--- config.mk ---
export PLATFORM = ihp-sg13g2
export DESIGN_NAME = yin_tau_scheduler
export DESIGN_NICKNAME = d
export VERILOG_FILES = /design/src/rtl/yin_pkg.sv /design/src/rtl/yin_threshold_cmp.sv /design/src/rtl/yin_tau_scheduler.sv
export SDC_FILE = /design/constraint.sdc
export NUM_CORES = 2
export LEC_CHECK = 0
export ABC_CLOCK_PERIOD_IN_PS = 4500
export BUFFER_PORTS_ARGS = -buffer_cell sg13g2_buf_2
export CORE_ASPECT_RATIO = 1.4
export CORE_MARGIN = 22
export CORE_UTILIZATION = 45
export DETAILED_ROUTE_END_ITERATION = 10
export MAX_ROUTING_LAYER = Metal4
export PLACE_DENSITY_LB_ADDON = 0.25
export SLEW_MARGIN = 20
export SYNTH_ARGS = -nofsm -noshare
export SYNTH_HDL_FRONTEND = slang
export SYNTH_SLANG_ARGS = --single-unit
--- constraint.sdc ---
create_clock -name clk -period 4.5 [get_ports clk]
set_input_delay 0 -clock clk [delete_from_list [all_inputs] [get_ports clk]]
set_output_delay 0 -clock clk [all_outputs]
set_load 0.02 [all_outputs]
--- src/rtl/yin_pkg.sv ---
// Shared definitions for the YIN lag scheduler and its threshold comparator.
package yin_pkg;

  localparam int unsigned TAU_W = 6;

  typedef enum logic [2:0] {
    IDLE,
    CLEAR,
    RUN,
    EVAL,
    DONE
  } state_e;

  function automatic int unsigned sum_width(input int unsigned data_w);
    return data_w + TAU_W;
  endfunction

  function automatic int unsigned cmp_width(input int unsigned data_w, input int unsigned frac_bits);
    return data_w + TAU_W + frac_bits + 2;
  endfunction

  localparam int unsigned SUM_W = sum_width(64);
  localparam int unsigned CMP_W = cmp_width(64, 8);

endpackage

--- src/rtl/yin_threshold_cmp.sv ---
// Divider-free CMNDF threshold test: d*tau/S < th  <=>  (d*tau << F) < th*S.
module yin_threshold_cmp
  import yin_pkg::*;
#(
  parameter int unsigned DATA_W       = 64,
  parameter int unsigned TH_FRAC_BITS = 8
) (
  input  logic [DATA_W-1:0]       d_i,
  input  logic [TAU_W-1:0]        tau_i,
  input  logic [DATA_W+TAU_W-1:0] sum_i,
  input  logic [TH_FRAC_BITS-1:0] threshold_i,
  output logic                    pass_o
);

  localparam int unsigned CW = cmp_width(DATA_W, TH_FRAC_BITS);

  logic [CW-1:0] lhs;
  logic [CW-1:0] rhs;

  always_comb begin
    lhs    = (CW'(d_i) * CW'(tau_i)) << TH_FRAC_BITS;
    rhs    = CW'(threshold_i) * CW'(sum_i);
    pass_o = (sum_i != '0) && (lhs < rhs);
  end

endmodule

--- src/rtl/yin_tau_scheduler.sv ---
// Steps the shared difference engine over TAU_MIN..MAX_TAU and stops at the
// first local minimum of d(tau) whose normalised value falls below threshold.
module yin_tau_scheduler
  import yin_pkg::*;
#(
  parameter int unsigned WINDOW_SIZE_BITS        = 8,
  parameter int unsigned INTERMEDIATE_DATA_WIDTH = 64,
  parameter int unsigned TAU_MIN                 = 2,
  parameter int unsigned MAX_TAU                 = 40,
  parameter int unsigned TH_FRAC_BITS            = 8
) (
  input  logic                               clk,
  input  logic                               reset,
  input  logic                               start,
  input  logic [TH_FRAC_BITS-1:0]            threshold,
  output logic                               busy,
  output logic                               done,
  output logic                               found,
  output logic [TAU_W-1:0]                   tau_out,
  output logic [INTERMEDIATE_DATA_WIDTH-1:0] d_out,
  output logic                               eng_reset,
  output logic [TAU_W-1:0]                   eng_tau,
  input  logic                               eng_ready,
  input  logic [INTERMEDIATE_DATA_WIDTH-1:0] eng_accumulator
);

  localparam int unsigned DW = INTERMEDIATE_DATA_WIDTH;
  localparam int unsigned SW = sum_width(DW);

  state_e                  state_q;
  logic                    busy_q;
  logic                    done_q;
  logic                    found_q;
  logic [TAU_W-1:0]        tau_out_q;
  logic [DW-1:0]           d_out_q;
  logic                    eng_reset_q;
  logic [TAU_W-1:0]        eng_tau_q;
  logic [SW-1:0]           sum_q;
  logic [SW-1:0]           sum_d;
  logic [TH_FRAC_BITS-1:0] th_q;
  logic                    below_q;
  logic [DW-1:0]           prev_d_q;
  logic [DW-1:0]           d_q;
  logic                    pass;
  logic                    at_max;

  assign sum_d  = sum_q + SW'(eng_accumulator);
  assign at_max = (eng_tau_q == TAU_W'(MAX_TAU));

  yin_threshold_cmp #(
    .DATA_W       (DW),
    .TH_FRAC_BITS (TH_FRAC_BITS)
  ) u_cmp (
    .d_i         (d_q),
    .tau_i       (eng_tau_q),
    .sum_i       (sum_q),
    .threshold_i (th_q),
    .pass_o      (pass)
  );

  always_ff @(posedge clk) begin
    if (reset) begin
      state_q     <= IDLE;
      busy_q      <= 1'b0;
      done_q      <= 1'b0;
      found_q     <= 1'b0;
      tau_out_q   <= '0;
      d_out_q     <= '0;
      eng_reset_q <= 1'b1;
      eng_tau_q   <= '0;
      sum_q       <= '0;
      th_q        <= '0;
      below_q     <= 1'b0;
      prev_d_q    <= '0;
      d_q         <= '0;
    end else begin
      done_q <= 1'b0;
      case (state_q)
        IDLE: begin
          if (start) begin
            th_q        <= threshold;
            eng_tau_q   <= TAU_W'(TAU_MIN);
            sum_q       <= '0;
            below_q     <= 1'b0;
            prev_d_q    <= '0;
            found_q     <= 1'b0;
            tau_out_q   <= '0;
            d_out_q     <= '0;
            busy_q      <= 1'b1;
            eng_reset_q <= 1'b1;
            state_q     <= CLEAR;
          end
        end
        CLEAR: begin
          eng_reset_q <= 1'b0;
          state_q     <= RUN;
        end
        RUN: begin
          if (eng_ready) begin
            d_q     <= eng_accumulator;
            sum_q   <= sum_d;
            state_q <= EVAL;
          end
        end
        EVAL: begin
          // The rising-edge test uses the flag from earlier lags only; the
          // current lag's pass result feeds the range-end decision directly.
          if (below_q && (d_q >= prev_d_q)) begin
            found_q     <= 1'b1;
            tau_out_q   <= eng_tau_q - TAU_W'(1);
            d_out_q     <= prev_d_q;
            done_q      <= 1'b1;
            eng_reset_q <= 1'b1;
            state_q     <= DONE;
          end else if (at_max) begin
            found_q     <= below_q | pass;
            tau_out_q   <= (below_q | pass) ? eng_tau_q : '0;
            d_out_q     <= (below_q | pass) ? d_q : '0;
            below_q     <= below_q | pass;
            done_q      <= 1'b1;
            eng_reset_q <= 1'b1;
            state_q     <= DONE;
          end else begin
            below_q     <= below_q | pass;
            prev_d_q    <= d_q;
            eng_tau_q   <= eng_tau_q + TAU_W'(1);
            eng_reset_q <= 1'b1;
            state_q     <= CLEAR;
          end
        end
        DONE: begin
          busy_q  <= 1'b0;
          state_q <= IDLE;
        end
        default: state_q <= IDLE;
      endcase
    end
  end

  assign busy      = busy_q;
  assign done      = done_q;
  assign found     = found_q;
  assign tau_out   = tau_out_q;
  assign d_out     = d_out_q;
  assign eng_reset = eng_reset_q | reset;
  assign eng_tau   = eng_tau_q;

endmodule
==> flow_summary.yaml <==
worst_setup_path:
  arrival_ps: 5710
  crit_slowest_cell: "nand4_1"
  critPathKind: "flip-flop to flip-flop"
  reg2regPathDepth: 39
  rrSetupSlack_ps: -1030
  path_max_fanout: 8
  critPathRequiredTime_ps: 4680
  cp-start-kind: "flip-flop"
  cp_common_cell: "a221oi_1"
  crit_start: "sum_q[2]"
  timing.rr.end: "d_out[60]"
  r2r_start: "sum_q[2]"
  cp-end-kind: "flip-flop"
  slowest_delay_ps: 240
power_and_ir_drop:
  clock_power_share_pct: 28.4
  p_per_area_nw_per_um2: 65.7
  p_total_mw: 9.12
  intPower_mw: 6.58
  seq_power_share_pct: 41.3
  switching_share_pct: 27.8
  netSwitchingPower_mw: 2.53
  ir_drop_uv: 6210
  total_leakage_power_nw: 7660
  p_comb_share_pct: 30.2
clock_tree:
  cts_root_buffer: "buf_16"
  cts_buffers: 46
  insertion_delay_ps: 310
  clkSlewWorstSetupHoldPaths_ps: 30
  cts.htree.levels: 3
  clock_sinks: 290
  clk_path_buf_depth: 3
  cts_tree: "built"
sta:
  drv_fanout: 0
  fin_crit_ps: 5530
  relSlewSlack_pct: 61.8
  drv_slew: 0
  worst_pin_slew_ps: 958
  rsz0062_at_grt: "true"
  setup_slack_ps: -1030
  fin_crit_sh_pct: 123
  setup_viol: 70
  hold_violations: 0
  fmax_mhz: 181
  fin_skew_ps: 16.2
die:
  rows: 157
  coreArea_sq_um: 252000
  fp.dieH_microns: 638
  die_w_microns: 469
  start_util_pct: 45.1
  tap_cells: 0
  num_io_pins: 156
  dieArea_sq_um: 299000
layout:
  final_net_count: 13300
  synthToLayoutAreaGrowth_pct: 22.2
  utilization_pct: 55.1
  drive_gt1_share_pct: 6.58
placement:
  pre_cts_ws_ps: -1350
  globalplace.congestion: 0.646
  portBuffers: 155
  hpwlAfterDp_microns: 262000
global_route:
  grt_pass1_wl_microns: 469000
  grt.total_usage_pct: 17.7
  grt_pass1_vias: 70600
  grt_max_degree: 9
  grt-ovfl-total: 0
  antenna_found_initial: 12
min_path:
  min_to: "d_q[40]"
  hold-path-cell-count: 3
  hold_path.class: "primary input to flip-flop"
  min_from: "eng_accumulator[40]"
synthesis:
  syn_inst: 10300
  avgSynthCellArea_sq_um: 11.0
  yosysSeqAreaShare_pct: 12.5
  synthDistinctLibCells: 38
  yosysTopAreaCellShare_pct: 14.6
  ys_warn_count: 1
  synthTopCellsByArea: "xnor2_1, dfrbpq_1, nand2_1"
  yosysTopAreaCell: "xnor2_1"
  synth.cell_area_sq_um: 114000
  synth-seq-cells: 290
routing:
  postRouteWirelength_microns: 308000
  drtIter0Drc: 5541
  post-route-drc-count: 0
  dr.pass1.iters: 7
  wire_per_inst_microns: 23.2
  detail_route.vias_per_cell: 5.85
  antenna_left: 0
  vias: 77700
status:
  failed_checks: "negative setup slack"
  outcome: "finished, violations left"
flow_run:
  drv_cap: 0
[worst max path at each step]
stage                end  slack, ps
5_1_grt        d_out[24]      -1490
3_3_place_gp   d_out[49]      -1140
4_1_cts        d_out[46]       -950
2_1_floorplan  d_out[59]        -40
6_report       d_out[60]      -1030
3_5_place_dp   d_out[11]      -1350
[power groups by stage]
stage                     logic [mW]  registers, mW  clock network, mW
after floorplan                 1.62           3.78                  0
after global placement          2.18           3.80                  0
after detailed placement        2.23           3.80                  0
after CTS                       2.37           3.77               2.60
after global routing            2.99           3.78               2.72
final                           2.76           3.77               2.59
[worst max-delay path: cells and delay by family (launching register included)]
kind | cells | cell delay [ps]
compound gates | 13 | 1780
simple gates | 12 | 1640
buf+inv | 10 | 1160
xor+xnor | 4 | 630
flops | 1 | 200
[area by class of cell]
type,count,area (sq um)
clock buffers,50,2270
repair buffers,3978,33700
clock inverters,1,5.44
flip-flops and latches,290,14200
diodes,10,54.4
multi-input cells,8358,84800
fillers,15400,113000
tie cells,290,2100
inverters,307,1670
[state kept, by name (all words and copies together), names as in the netlist]
name,count
below_q,1
busy,1
d_out,64
d_q,64
done,1
eng_reset_q,1
eng_tau,6
found,1
prev_d_q,64
state_q,3
sum_q,70
tau_out,6
th_q,8
[cells by family (layout without fill, tap and decap cells)]
group	after synthesis	count (layout)	share of synthesized area, %
multiplexers	27	27	0.431
flip-flops	290	290	12.5
buffers and inverters	1666	4336	13.2
AND/OR/NAND/NOR	4280	4280	31.2
AO/OA/AOI/OAI	2369	2369	21.1
XOR/XNOR	1682	1682	21.5
other	1	300	0.00639
[per-stage QoR]
stage | TNS (ps) | area (sq um) | instances | hold WS (ps)
2_1_floorplan | -2310 | 116000 | 10600 | 106
3_3_place_gp | -76410 | 133000 | 13000 | 227
3_5_place_dp | -88290 | 133000 | 13000 | 232
4_1_cts | -61460 | 138000 | 13200 | 2.36
5_1_grt | -101150 | 139000 | 13300 | 6.12
6_report | -69230 | 139000 | 13300 | 70.6
[cells in the mapped netlist]
master	instances
buf_2	219
nor4_1	46
nor2_2	5
nor2b_1	158
buf_1	928
nand2b_1	158
a21oi_1	726
nand4_1	146
nand2_2	17
dfrbpq_1	290
nand3_1	296
nor2_1	727
a21o_1	255
nand3b_1	33
buf_8	94
a221oi_1	193
nor3_2	4
a21o_2	2
mux2_1	27
xor2_1	542
and4_1	21
or4_1	17
or3_1	31
buf_16	21
nand2_1	1726
and3_1	52
nor3_1	315
a21oi_2	9
o21ai_1	920
or4_2	1
buf_4	97
tiehi	1
a22oi_1	264
xnor2_1	1140
inv_1	307
and2_1	283
or2_1	240
nor4_2	4
[cell usage in the layout, fill, tap and decap left out, drive strengths merged, types with 193 or more instances in the layout]
cell type  instances
nand3            296
buf             3963
a21o             257
a221oi           193
dfrbpq           290
or2              240
xor2             542
nor2             732
nor3             319
tiehi            290
a22oi            264
xnor2           1140
nand2           1743
and2             283
a21oi            735
o21ai            920
inv              308
[routing by layer]
metal	wire length [microns]	up-vias	track usage, %	share of wire, %
Metal1	-	39700	-	-
Metal2	163000	34300	34.4	53
Metal3	113000	3637	17.0	37
Metal4	31900	0	1.82	10
Metal5	0	-	-	0
[timing repair]
item	4_1_cts	5_1_grt
endpoints found under the hold margin	93	0
setup buffers	146	36
pin swaps	176	106
endpoints found under the setup margin	79	131
hold buffers	65	0
gates resized for setup	127	72
Power figures use the tool's default switching activity.
